### src/rtl/pipeline_stall_controller.sv
// Pipeline stall/flush controller: converts hazard, branch and memory-wait
// conditions into freeze/bubble/flush controls and keeps performance counters.
module pipeline_stall_controller #(
   parameter int MEM_TIMEOUT = 15,
   parameter int CNT_W       = 16
) (
   input  logic             clk,
   input  logic             rst_n,
   input  logic             hazard_detected,
   input  logic             branch_taken,
   input  logic             mem_access,
   input  logic             sram_ready,
   input  logic             clear_counters,
   output logic             freeze_front,
   output logic             bubble_id_exe,
   output logic             flush_front,
   output logic             freeze_all,
   output logic [1:0]       state,
   output logic             mem_timeout,
   output logic [CNT_W-1:0] stall_count,
   output logic [CNT_W-1:0] flush_count
);

   typedef enum logic [1:0] {
      RUN      = 2'd0,
      MEM_WAIT = 2'd1
   } state_t;

   localparam logic [7:0]       TIMEOUT_LIM = 8'(MEM_TIMEOUT);
   localparam logic [CNT_W-1:0] CNT_MAX     = '1;

   state_t     cur_state;
   state_t     next_state;
   logic [7:0] wait_cnt;
   logic [7:0] wait_cnt_next;
   logic       timeout_hit;

   always_ff @(posedge clk) begin
      if (!rst_n) begin
         cur_state <= RUN;
         wait_cnt  <= 8'd0;
      end else begin
         cur_state <= next_state;
         wait_cnt  <= wait_cnt_next;
      end
   end

   // Controls are gated by rst_n so nothing leaks out while the core is held in reset.
   always_comb begin
      next_state    = cur_state;
      wait_cnt_next = wait_cnt;
      freeze_front  = 1'b0;
      bubble_id_exe = 1'b0;
      flush_front   = 1'b0;
      freeze_all    = 1'b0;
      timeout_hit   = 1'b0;
      if (rst_n) begin
         case (cur_state)
            RUN: begin
               if (mem_access && !sram_ready) begin
                  freeze_all    = 1'b1;
                  freeze_front  = 1'b1;
                  next_state    = MEM_WAIT;
                  wait_cnt_next = 8'd1;
               end else if (branch_taken) begin
                  flush_front = 1'b1;
               end else if (hazard_detected) begin
                  freeze_front  = 1'b1;
                  bubble_id_exe = 1'b1;
               end
            end
            MEM_WAIT: begin
               // Completion wins over timeout when both land in the same cycle.
               if (sram_ready) begin
                  next_state    = RUN;
                  wait_cnt_next = 8'd0;
               end else if (wait_cnt < TIMEOUT_LIM) begin
                  freeze_all    = 1'b1;
                  freeze_front  = 1'b1;
                  wait_cnt_next = wait_cnt + 8'd1;
               end else begin
                  timeout_hit   = 1'b1;
                  next_state    = RUN;
                  wait_cnt_next = 8'd0;
               end
            end
            default: begin
               next_state    = RUN;
               wait_cnt_next = 8'd0;
            end
         endcase
      end
   end

   assign state = cur_state;

   // Saturating counters; clear_counters overrides any increment in the same cycle.
   always_ff @(posedge clk) begin
      if (!rst_n || clear_counters) begin
         stall_count <= '0;
         flush_count <= '0;
         mem_timeout <= 1'b0;
      end else begin
         if ((freeze_front || freeze_all) && (stall_count != CNT_MAX))
            stall_count <= stall_count + 1'b1;
         if (flush_front && (flush_count != CNT_MAX))
            flush_count <= flush_count + 1'b1;
         if (timeout_hit)
            mem_timeout <= 1'b1;
      end
   end

endmodule

### config.mk
export PLATFORM = asap7
export DESIGN_NAME = pipeline_stall_controller
export DESIGN_NICKNAME = d
export VERILOG_FILES = /design/src/rtl/pipeline_stall_controller.sv
export SDC_FILE = /design/constraint.sdc
export NUM_CORES = 1
export LEC_CHECK = 0
export ABC_CLOCK_PERIOD_IN_PS = 380
export BUFFER_PORTS_ARGS = -buffer_cell BUFx4_ASAP7_75t_R
export CAP_MARGIN = 20
export CORE_MARGIN = 1
export CORE_UTILIZATION = 35
export CORNER = BC
export CTS_CLUSTER_DIAMETER = 10
export CTS_CLUSTER_SIZE = 10
export DETAILED_ROUTE_END_ITERATION = 8
export GPL_TIMING_DRIVEN = 0
export PLACE_DENSITY_LB_ADDON = 0.2
export SYNTH_ARGS = -nofsm -noshare
export SYNTH_HDL_FRONTEND = slang
export SYNTH_SLANG_ARGS = --single-unit
### constraint.sdc
# times in ps, capacitances in fF
create_clock -name clk -period 380 [get_ports clk]
set_input_delay 76 -clock clk [delete_from_list [all_inputs] [get_ports clk]]
set_output_delay 76 -clock clk [all_outputs]
set_load 1 [all_outputs]
Word level (Yosys, flattened, before mapping):

Cells that the tools add are included.

* flip-flop bits (word level): 43
* bits in latches: 0
* RAM bits: 0
* memory bits (read-only): 0
* input port bits: 7
* output and inout port bits: 39
* word-level logic and storage cells: 52
* memories: 0

* $add $sub $neg: 3
* multipliers: 0
* divide/modulo/power cells: 0
* $lt $le $gt $ge: 1
* equal/unequal tests: 5
* shift operators: 0
* muxes and demuxes: 29
* bitwise operators: 0
* reduce and logical (&&, ||, !) cells: 9

Operator list (count)
* $add A16 B1 Y16 const B: 2
* $ne A16 B16 Y1 const B: 2
* $mux W8: 3
* $mux W1: 19
* $pmux W8 S2: 1
* $add A8 B1 Y8 const B: 1
* $lt A8 B4 Y1 const B: 1
* $mux W2: 3
* $pmux W1 S2: 2
* $pmux W2 S2: 1
* $logic_and A1 B1 Y1: 3
* $ne A3 B3 Y1 const B: 1
* $eq A2 B1 Y1 const B: 1
* $logic_not A1 Y1: 2
* $logic_not A2 Y1: 1
* $logic_or A1 B1 Y1: 2
* $ne A2 B2 Y1 const B: 1
* $reduce_and A2 Y1: 1

Longest topological paths before layout:

Gate-level depths: netlist of the first run.

* depth after elaboration: 7
* gate-level depth with buffers: 9

Worst setup path before layout of the first run:

Ideal clock, no wire load.

* path type: input -> output
* from: input port hazard_detected
* to: output port freeze_front
* data arrival time: 138.1 ps
* data required time: 304.0 ps
* setup slack: 165.9 ps
* stages on the path: 4
* path buffers: 0
* cells stage by stage: INVx1 -> OA33x2 -> AND2x2 -> INVx1

* longest elaborated chain between the ends: 5

RTL lines
* from (decl): RTL line 9 `input logic hazard_detected,`
* $mux W1: RTL line 67 `end else if (hazard_detected) begin`
* $mux W1: RTL line 65 `end else if (branch_taken) begin`
* $mux W1: RTL line 60 `if (mem_access && !sram_ready) begin`
* $pmux W1 S2: RTL line 58 `case (cur_state)`
* $mux W1: RTL line 57 `if (rst_n) begin`
* to (decl): RTL line 14 `output logic freeze_front,`

No other way between the ends.

Worst setup path after layout of the first run:

* from: register wait_cnt[0]
* to: output port freeze_front

* longest elaborated chain between the ends: 5

RTL lines
* from (decl): RTL line 34 `logic [7:0] wait_cnt;`
* from (signal assigned): RTL line 44 `wait_cnt <= wait_cnt_next;`
* $lt A8 B4 Y1: RTL line 77 `end else if (wait_cnt < TIMEOUT_LIM) begin`
* $mux W1: RTL line 77
* $mux W1: RTL line 74 `if (sram_ready) begin`
* $pmux W1 S2: RTL line 58
* $mux W1: RTL line 57

No other way between the ends.

==> results.py, run 1 <==
metrics = {
    "critical_path": {
        "worstSetupStartpointType": "register",
        "required_ps": 304,
        "endpoint_kind": "primary output",
        "cp_top_family": "simple AND/OR/NAND/NOR gates",
        "worstPathCellList": "OR4x1 -> NAND3x1 -> AND2x2 -> INVx1 -> BUFx4",
        "slowest_stage": "DFFHQNx1",
        "crit_type": "register to primary output",
        "worstPathArrival_ps": 200,
        "slowest_delay_ps": 50,
        "critPathBufInv": 2,
        "cp_max_fo": 5,
        "ff2ff_setup_slack_ps": 181,
    },
    "timing": {
        "clock-skew-final_ps": 3.400,
        "period_share_pct": 72.65,
        "fmax_ghz": 3.622,
        "worst_slew_pin_slew_ps": 80.68,
        "finalSetupViolations": 0,
        "slew_violations": 0,
        "min_period_ps": 276.1,
        "rsz0062_at_grt": "no",
        "finalSetupTns_ps": 0,
        "finalHoldViolCount": 0,
        "maxSlewHeadroom_pct": 74.79,
    },
    "global_route": {
        "grt_pass1_vias": 1932,
        "grt_max_degree": 12,
        "grt-ovfl-total": 0,
        "grt_usage_pct": 5.286,
        "grt_pass1_wl_um": 861,
    },
    "die": {
        "core_area_um2": 80.83,
        "ios": 46,
        "rows": 33,
        "start_util_pct": 36.26,
        "die_area_um2": 124.3,
        "fp.dieH_um": 11.15,
        "fp.dieW_um": 11.15,
    },
    "drt": {
        "drtIter0Drc": 50,
        "wl_um": 530,
        "dr_wl_m3_um": 226,
        "wl_per_cell_um": 1.519,
        "first_pass_iters": 2,
        "vias": 2128,
        "remaining_drc_errors": 0,
        "route.m4.wl_um": 39,
        "drtAntennaViolNets": 0,
        "vias_per_cell": 6.097,
        "drt-m2-wl_um": 244,
    },
    "synth": {
        "async_flop_share_pct": 0,
        "ys_types": 32,
        "yosys_warnings": 1,
        "synth_fp_nets": 238,
        "ys_seq_area_share_pct": 37.81,
        "synth-main-ff-cell": "DFFHQNx1",
        "synth_simple_gate_area_share_pct": 26.57,
        "synthXorXnorAreaFrac_pct": 4.378,
        "netlist_area_um2": 29.31,
        "synth_compound_area_share_pct": 20.80,
        "synth_comb_area_leader": "simple AND/OR/NAND/NOR gates",
        "ys_ff_latch": 38,
        "syn_avg_cell_area_um2": 0.1269,
        "synthAdderAreaFrac_pct": 0,
        "syn_inst": 231,
    },
    "final_layout": {
        "num_antenna_cells": 0,
        "layout_common_cells": "BUFx4 (44), INVx1 (41), DFFHQNx1 (38), OA211x2 (13), OAI21x1 (13)",
        "layout_commonest_cell": "BUFx4",
        "multiInputGateArea_um2": 15.16,
        "nets": 289,
        "area_delta_synth_final_pct": 24.33,
        "fin_util_pct": 45.08,
        "seq_area_um2": 11.08,
        "fillerInstances": 431,
        "drive_gt1_share_pct": 41.34,
    },
    "placement": {
        "routabilityCongestion": 0.5186,
        "port_buffers": 44,
        "dp_hpwl_um": 411.2,
    },
    "clock_network": {
        "htree_levels": 2,
        "cts_hold_buf": 0,
        "clk_latency_ps": 39,
        "clock_sinks": 38,
        "root_buffer": "BUFx2",
        "clkSlewWorstSetupHoldPaths_ps": 27,
        "cts_tree": "built",
        "postCtsSetupBuffers": 0,
        "cts-resized-gates": 0,
        "cts_buffer_depth": 2,
        "cts_buffers": 5,
    },
    "power_and_ir_drop": {
        "combPwrFrac_pct": 10.4,
        "p_sw_mw": 0.06625,
        "power_frac_seq_pct": 56.9,
        "power_density_mw_per_mm2": 7316,
        "p_sw_share_pct": 24.86,
        "peakVddDrop_uv": 1755,
        "p_clk_share_pct": 32.7,
        "power.internal_mw": 0.2003,
        "leakage_nw": 23.46,
    },
    "worst_hold_path": {
        "min_path_type": "register to register",
    },
    "job": {
        "maxCapViolations": 0,
    },
    "status": {
        "status": "finished clean",
    },
}
[registers in the layout, summed over array words and instances, names as in the netlist]
| signal | flops |
|---|---|
| wait_cnt | 4 |
| state | 1 |
| flush_count | 16 |
| mem_timeout | 1 |
| stall_count | 16 |
[metrics by stage]
stage / instances / hold WS, ps / power [mW] / cell area, µm² / setup WS (ps)
floorplan: 231 / 35.34 / 0.1778 / 29.31 / 165.9
global placement: 341 / 36.10 / 0.1857 / 35.72 / 122.4
detailed placement: 341 / 36.58 / 0.1856 / 35.72 / 122.7
CTS: 349 / 37.67 / 0.2686 / 36.44 / 102.7
global route: 349 / 39.24 / 0.2738 / 36.44 / 94.13
finish: 349 / 37.47 / 0.2666 / 36.44 / 103.9
[Yosys cell counts (7+ instances only)]
| library cell | n | area share, % |
|---|---|---|
| DFFHQNx1 | 38 | 38 |
| AOI21x1 | 7 | 2.8 |
| OAI21x1 | 13 | 5.2 |
| AO21x1 | 9 | 2.7 |
| XNOR2x2 | 7 | 3.8 |
| OR3x1 | 12 | 3.6 |
| OR4x1 | 7 | 2.4 |
| INVx1 | 41 | 6.1 |
| OA211x2 | 13 | 5.2 |
| NOR2x1 | 7 | 2.1 |
| AND3x1 | 7 | 2.1 |
| AND2x2 | 12 | 3.6 |
[power groups by stage]
stage | Combinational [mW] | Sequential [mW] | Clock (mW)
final | 0.0278 | 0.152 | 0.0872
after global routing | 0.0291 | 0.152 | 0.0929
after global placement | 0.0280 | 0.158 | 0
after detailed placement | 0.0279 | 0.158 | 0
after floorplan | 0.0202 | 0.158 | 0
after CTS | 0.0280 | 0.152 | 0.0891
[cells by family (layout without fill, tap and decap cells)]
kind of cell | Yosys count | after routing
AOI/OAI and AO/OA | 53 | 53
buffers and inverters | 52 | 104
other | 1 | 1
and+or+nand+nor | 79 | 79
DFF | 38 | 38
xor gates and xnor gates | 8 | 8
[path summary, 6_finish.rpt]
check | from | endpoint | cells past startpoint
worst max-delay path | wait_cnt[0] | freeze_front | 5
worst min-delay path | stall_count[15] | stall_count[15] | 1
worst max register to register | stall_count[0] | stall_count[9] | 9
worst min register to register | stall_count[15] | stall_count[15] | 1
[area by class of cell]
cell class	instances	area share (%)
multi-input combinational	140	41.62
sequential	38	30.41
timing repair buffer	44	12.32
tap	66	5.282
inverter	42	5.082
buffer	10	3.201
clock buffer	8	1.961
tie	1	0.1200
[routing by layer]
metal | GRT usage, % | vias to the layer above | part of all wire [%]
M1 | - | 885 | -
M2 | 12.80 | 1118 | 46
M3 | 9.269 | 102 | 43
M4 | 2.253 | 23 | 7.4
M5 | 1.628 | 0 | 3.4
M6 | 0 | 0 | 0
M7 | 0 | - | 0
(Power assumes the default switching activity.)
==> inputs of run 2 (changes only) <==
- ABC_AREA: unset -> 1
- ABC_CLOCK_PERIOD_IN_PS: 380 -> 220
- clock period: 380 -> 220 ps (I/O delays scaled with it)
==> results.py, run 2 <==
metrics = {
    "status": {
        "status": "finished clean",
    },
    "power_and_ir_drop": {
        "p_total_mw": 0.5712,
        "p_clk_share_pct": 40.0,
        "combPwrFrac_pct": 13.4,
        "p_sw_mw": 0.1423,
        "power_density_mw_per_mm2": 12480,
        "power_frac_seq_pct": 46.7,
        "peakVddDrop_uv": 4197,
        "p_sw_share_pct": 24.91,
        "power.internal_mw": 0.4289,
        "leakage_nw": 29.12,
    },
    "drt": {
        "drt-m2-wl_um": 297,
        "dr_wl_m3_um": 327,
        "drtIter0Drc": 48,
        "route.m4.wl_um": 40,
        "wl_per_cell_um": 1.532,
        "drtAntennaViolNets": 0,
        "first_pass_iters": 2,
        "wl_um": 688,
        "vias": 2538,
        "remaining_drc_errors": 0,
        "vias_per_cell": 5.653,
    },
    "synth": {
        "synth_fp_nets": 310,
        "yosysTopAreaCellShare_pct": 30.97,
        "yosys.area.top_type": "DFFHQNx1",
        "ys_seq_area_share_pct": 30.97,
        "netlist_area_um2": 35.78,
        "async_flop_share_pct": 0,
        "ys_top_cells_by_count": "INVx1 (50), NOR2x1 (44), DFFHQNx1 (38)",
        "synth-main-ff-cell": "DFFHQNx1",
        "ys_types": 27,
        "yosysMostFrequentCell": "INVx1",
        "syn_avg_cell_area_um2": 0.1181,
        "yosys_warnings": 1,
        "syn_inst": 303,
        "ys_ff_latch": 38,
        "ys_top_cells_by_area": "DFFHQNx1 (31%), NOR2x1 (11%), NAND2x1 (8.8%), AOI21x1 (8.8%), OAI21x1 (7.8%)",
    },
    "critical_path": {
        "slowest_delay_ps": 50,
        "required_ps": 176,
        "slowest_stage": "DFFHQNx1",
        "cp_top_family": "flip-flops",
        "crit_type": "register to primary output",
        "worstPathCellList": "BUFx3 -> NAND2x1 -> AO21x2 -> NAND2x2 -> BUFx6f",
        "worstPathArrival_ps": 173,
        "critPathBufInv": 2,
        "worstSetupStartpointType": "register",
        "endpoint_kind": "primary output",
        "cp_max_fo": 5,
        "ff2ff_setup_slack_ps": 9,
    },
    "clock_network": {
        "clkSlewWorstSetupHoldPaths_ps": 27,
        "cts_hold_buf": 0,
        "clock_sinks": 38,
        "cts_tree": "built",
        "cts_buffers": 5,
        "cts_buffer_depth": 2,
        "htree_levels": 2,
        "root_buffer": "BUFx2",
        "clk_latency_ps": 41,
    },
    "placement": {
        "routabilityCongestion": 0.5145,
        "dpl_worst_slack_ps": -21.01,
        "port_buffers": 43,
        "dp_hpwl_um": 525.1,
    },
    "worst_hold_path": {
        "min_path_type": "primary input to register",
    },
    "job": {
        "maxCapViolations": 0,
    },
    "global_route": {
        "grt_max_degree": 13,
        "grt_use_m3_pct": 11.43,
        "grt_pass1_vias": 2487,
        "grt-busiest-layer": "M2",
        "grt_pass1_wl_mm": 1.144,
        "grt-ovfl-total": 0,
        "use_m2_pct": 13.71,
        "grt_usage_pct": 5.943,
        "use_m4_pct": 2.081,
    },
    "final_layout": {
        "fillerInstances": 561,
        "reg.largest.list": "flush_count x16, stall_count x16, wait_cnt x4",
        "seq_area_um2": 11.12,
        "drive_gt1_share_pct": 34.40,
        "multiInputGateArea_um2": 21.90,
        "num_antenna_cells": 0,
        "nets": 381,
        "layout_common_cells": "INVx1 (49), NOR2x1 (43), BUFx4 (40), DFFHQNx1 (35), NAND2x1 (32)",
        "area_delta_synth_final_pct": 27.96,
        "fin_util_pct": 45.63,
        "layout_commonest_cell": "INVx1",
    },
    "die": {
        "die_area_um2": 146.7,
        "fp.dieH_um": 12.11,
        "ios": 46,
        "fp.dieW_um": 12.11,
        "core_area_um2": 100.3,
        "start_util_pct": 35.66,
        "rows": 37,
    },
    "timing": {
        "period_share_pct": 98.83,
        "clock-skew-final_ps": 4.194,
        "fin_ws_ps": 2.570,
        "finalHoldViolCount": 0,
        "rsz0062_at_grt": "yes",
        "worst_slew_pin_slew_ps": 84.05,
        "finalSetupViolations": 0,
        "finalSetupTns_ps": 0,
        "maxSlewHeadroom_pct": 73.73,
        "hold_slack_ps": 19.60,
        "slew_violations": 0,
        "min_period_ps": 217.4,
        "fmax_ghz": 4.599,
    },
}
run 2: cell type report:
cell class	instances	share of cell area, %
Buffer	6	1.306
Clock buffer	8	2.516
Tap cell	74	4.713
Sequential cell	38	24.30
Timing Repair Buffer	64	13.76
Inverter	55	5.478
Tie cell	1	0.09554
Multi-Input combinational cell	203	47.83
run 2: metrics by stage:
stage | instance area, µm² | cells
floorplan | 35.78 | 303
global placement | 42.33 | 420
detailed placement | 42.33 | 420
CTS | 45.01 | 441
global route | 45.78 | 449
finish | 45.78 | 449
run 2: power groups by stage:
stage | clock network (mW) | registers [mW] | logic [mW]
after floorplan | 0 | 0.277 | 0.0477
after global placement | 0 | 0.278 | 0.0637
after detailed placement | 0 | 0.278 | 0.0640
after CTS | 0.232 | 0.267 | 0.0733
after global routing | 0.240 | 0.267 | 0.0801
final | 0.228 | 0.266 | 0.0763
run 2: path summary, 6_finish.rpt:
path | start | endpoint | cells past startpoint
min | rst_n | wait_cnt[2] | 2
max reg2reg | state[0] | stall_count[7] | 9
min reg2reg | stall_count[15] | stall_count[15] | 1
max | state[0] | freeze_front | 5
run 2: repair_timing:
action,CTS,global route
endpoints found under the setup margin,23,13
pin swaps,4,3
setup buffers,13,8
resized for setup,11,4
run 2: worst reg2reg max path, stage by stage, from the launching register on:
cell and delay (ps):
DFFHQNx1 50, BUFx3 18, NAND2x1 11, AO21x2 24
NAND2x2 15, BUFx3 17, OAI21x1 20, BUFx3 25
OA21x2 18, NOR2x1 6
run 2: metal layers:
| metal | part of all wire, % | vias up |
|---|---|---|
| M1 | - | 1087 |
| M2 | 43 | 1332 |
| M3 | 48 | 90 |
| M4 | 5.8 | 29 |
| M5 | 3.2 | 0 |
| M6 | 0 | 0 |
| M7 | 0 | - |
run 2: logic make-up after synthesis:
logic type | Yosys count | synth area share [%]
flops | 38 | 30.97
xor+xnor | 9 | 4.034
compound gates | 67 | 21.19
simple gates | 127 | 35.13
buf+inv | 61 | 8.557
other cells | 1 | 0.1222
==> inputs of run 3 (changes only) <==
- CTS_BUF_LIST: unset -> BUFx2_ASAP7_75t_R BUFx4_ASAP7_75t_R BUFx8_ASAP7_75t_R
- PLACE_DENSITY: unset -> 0.58
- PLACE_DENSITY_LB_ADDON: 0.2 -> unset
==> results.py, run 3 (synthesis results as in run 2) <==
metrics = {
    "global_route": {
        "grt_usage_pct": 5.742,
        "grt-ovfl-total": 0,
        "grt_max_degree": 12,
        "grt_pass1_wl_mm": 1.103,
        "grt_pass1_vias": 2386,
    },
    "drt": {
        "drt-m2-wl_um": 284,
        "route.m4.wl_um": 33,
        "remaining_drc_errors": 0,
        "first_pass_iters": 2,
        "vias_per_cell": 5.542,
        "drtAntennaViolNets": 0,
        "drtIter0Drc": 35,
        "vias": 2483,
        "dr_wl_m3_um": 328,
        "wl_per_cell_um": 1.489,
        "wl_um": 667,
    },
    "die": {
        "fp.dieW_um": 12.11,
        "die_area_um2": 146.7,
        "start_util_pct": 35.66,
        "ios": 46,
        "rows": 37,
        "core_area_um2": 100.3,
        "fp.dieH_um": 12.11,
    },
    "critical_path": {
        "startpoint": "state[0]",
        "worstSetupStartpointType": "register",
        "crit_type": "register to register",
        "slowest_stage": "DFFHQNx1",
        "worstPathCellList": "BUFx3 -> NAND2x1 -> AO21x2 -> NAND2x2 -> BUFx3 -> OAI21x1 -> BUFx6f -> BUFx6f -> OAI21x1 -> AOI21x1",
        "required_ps": 250,
        "r2r_start": "state[0]",
        "cp_max_fo": 10,
        "endpoint_kind": "register",
        "worstPathArrival_ps": 242,
        "slowest_delay_ps": 46,
    },
    "final_layout": {
        "drive_gt1_share_pct": 34.22,
        "fillerInstances": 548,
        "num_antenna_cells": 0,
        "area_delta_synth_final_pct": 26.28,
        "nets": 380,
        "layout_commonest_cell": "INVx1",
        "reg.largest.list": "flush_count x16, stall_count x16, wait_cnt x4",
        "layout_common_cells": "INVx1 (49), NOR2x1 (43), BUFx4 (42), DFFHQNx1 (35), NAND2x1 (32)",
    },
    "clock_network": {
        "cts_buffers": 5,
        "clkSlewWorstSetupHoldPaths_ps": 26,
        "cts_tree": "built",
        "htree_levels": 2,
        "root_buffer": "BUFx2",
        "cts_hold_buf": 0,
        "cts_buffer_depth": 2,
        "clk_latency_ps": 40,
        "clock_sinks": 38,
    },
    "power_and_ir_drop": {
        "leakage_nw": 28.54,
        "power_density_mw_per_mm2": 10850,
        "peakVddDrop_uv": 2467,
    },
    "worst_hold_path": {
        "min_from": "rst_n",
        "min_path_type": "primary input to register",
    },
    "timing": {
        "rsz0062_at_grt": "no",
        "worst_slew_pin_slew_ps": 87.34,
        "min_period_ps": 211.6,
        "finalSetupViolations": 0,
        "hold_slack_ps": 20.10,
        "finalSetupTns_ps": 0,
        "slew_violations": 0,
        "clock-skew-final_ps": 3.523,
        "period_share_pct": 96.16,
        "fmax_ghz": 4.727,
        "finalHoldViolCount": 0,
        "maxSlewHeadroom_pct": 72.71,
    },
    "job": {
        "maxCapViolations": 0,
    },
    "status": {
        "status": "finished clean",
    },
    "placement": {
        "dp_hpwl_um": 519.5,
        "port_buffers": 43,
        "routabilityCongestion": 0.5218,
    },
}
run 3: worst paths after layout:
kind | end | slack (ps) | depth (start not counted)
worst max-delay path | stall_count[8] | 8 | 10
worst max register to register | stall_count[8] | 8 | 10
worst min-delay path | wait_cnt[2] | 20 | 2
worst min register to register | stall_count[15] | 37 | 1
run 3: repair_timing:
action | 4_1_cts | 5_1_grt
pin swaps | 4 | 3
setup endpoints to repair | 22 | 20
setup buffers | 11 | 9
resized for setup | 4 | 7
run 3: per-stage QoR:
stage	power [mW]	cells	worst slack, ps	area [µm²]	utilization, %
CTS	0.4906	439	0.5519	44.16	44.01
detailed placement	0.3416	420	-20.88	42.33	42.18
global placement	0.3416	420	-21.37	42.33	42.18
global route	0.5048	448	0.2288	45.18	45.03
floorplan	0.3250	303	0.3201	35.78	-
finish	0.4904	448	8.437	45.18	45.03
run 3: area by class of cell:
class / count / area (µm²) / area share, %
Multi-Input combinational cell: 203 / 21.90 / 48.47
Sequential cell: 38 / 11.12 / 24.62
Timing Repair Buffer: 63 / 6.211 / 13.75
Inverter: 55 / 2.508 / 5.550
Tap cell: 74 / 2.158 / 4.776
Clock buffer: 7 / 0.6124 / 1.355
Buffer: 6 / 0.5686 / 1.258
Clock inverter: 1 / 0.05832 / 0.1291
Tie cell: 1 / 0.04374 / 0.09681
run 3: report_power, final:
| part | switching, mW | internal [mW] | total, mW |
|---|---|---|---|
| Clock | 0.0910 | 0.0585 | 0.150 |
| Sequential | 0.00338 | 0.263 | 0.266 |
| Combinational | 0.0425 | 0.0320 | 0.0745 |
| Total | 0.137 | 0.353 | 0.490 |
run 3: worst max-delay path, delay by kind of cell, from the launching register on:
family	cells	cell delay, ps
buffers and inverters	4	77
AO/OA/AOI/OAI	4	53
flip-flops	1	46
AND/OR/NAND/NOR	2	23
run 3: routing by layer:
metal | vias up | GRT usage, % | share of wire (%)
M1 | 1085 | - | -
M2 | 1297 | 12.88 | 43
M3 | 70 | 11.64 | 49
M4 | 31 | 1.918 | 4.9
M5 | 0 | 1.453 | 2.8
M6 | 0 | 0 | 0
M7 | - | 0 | 0
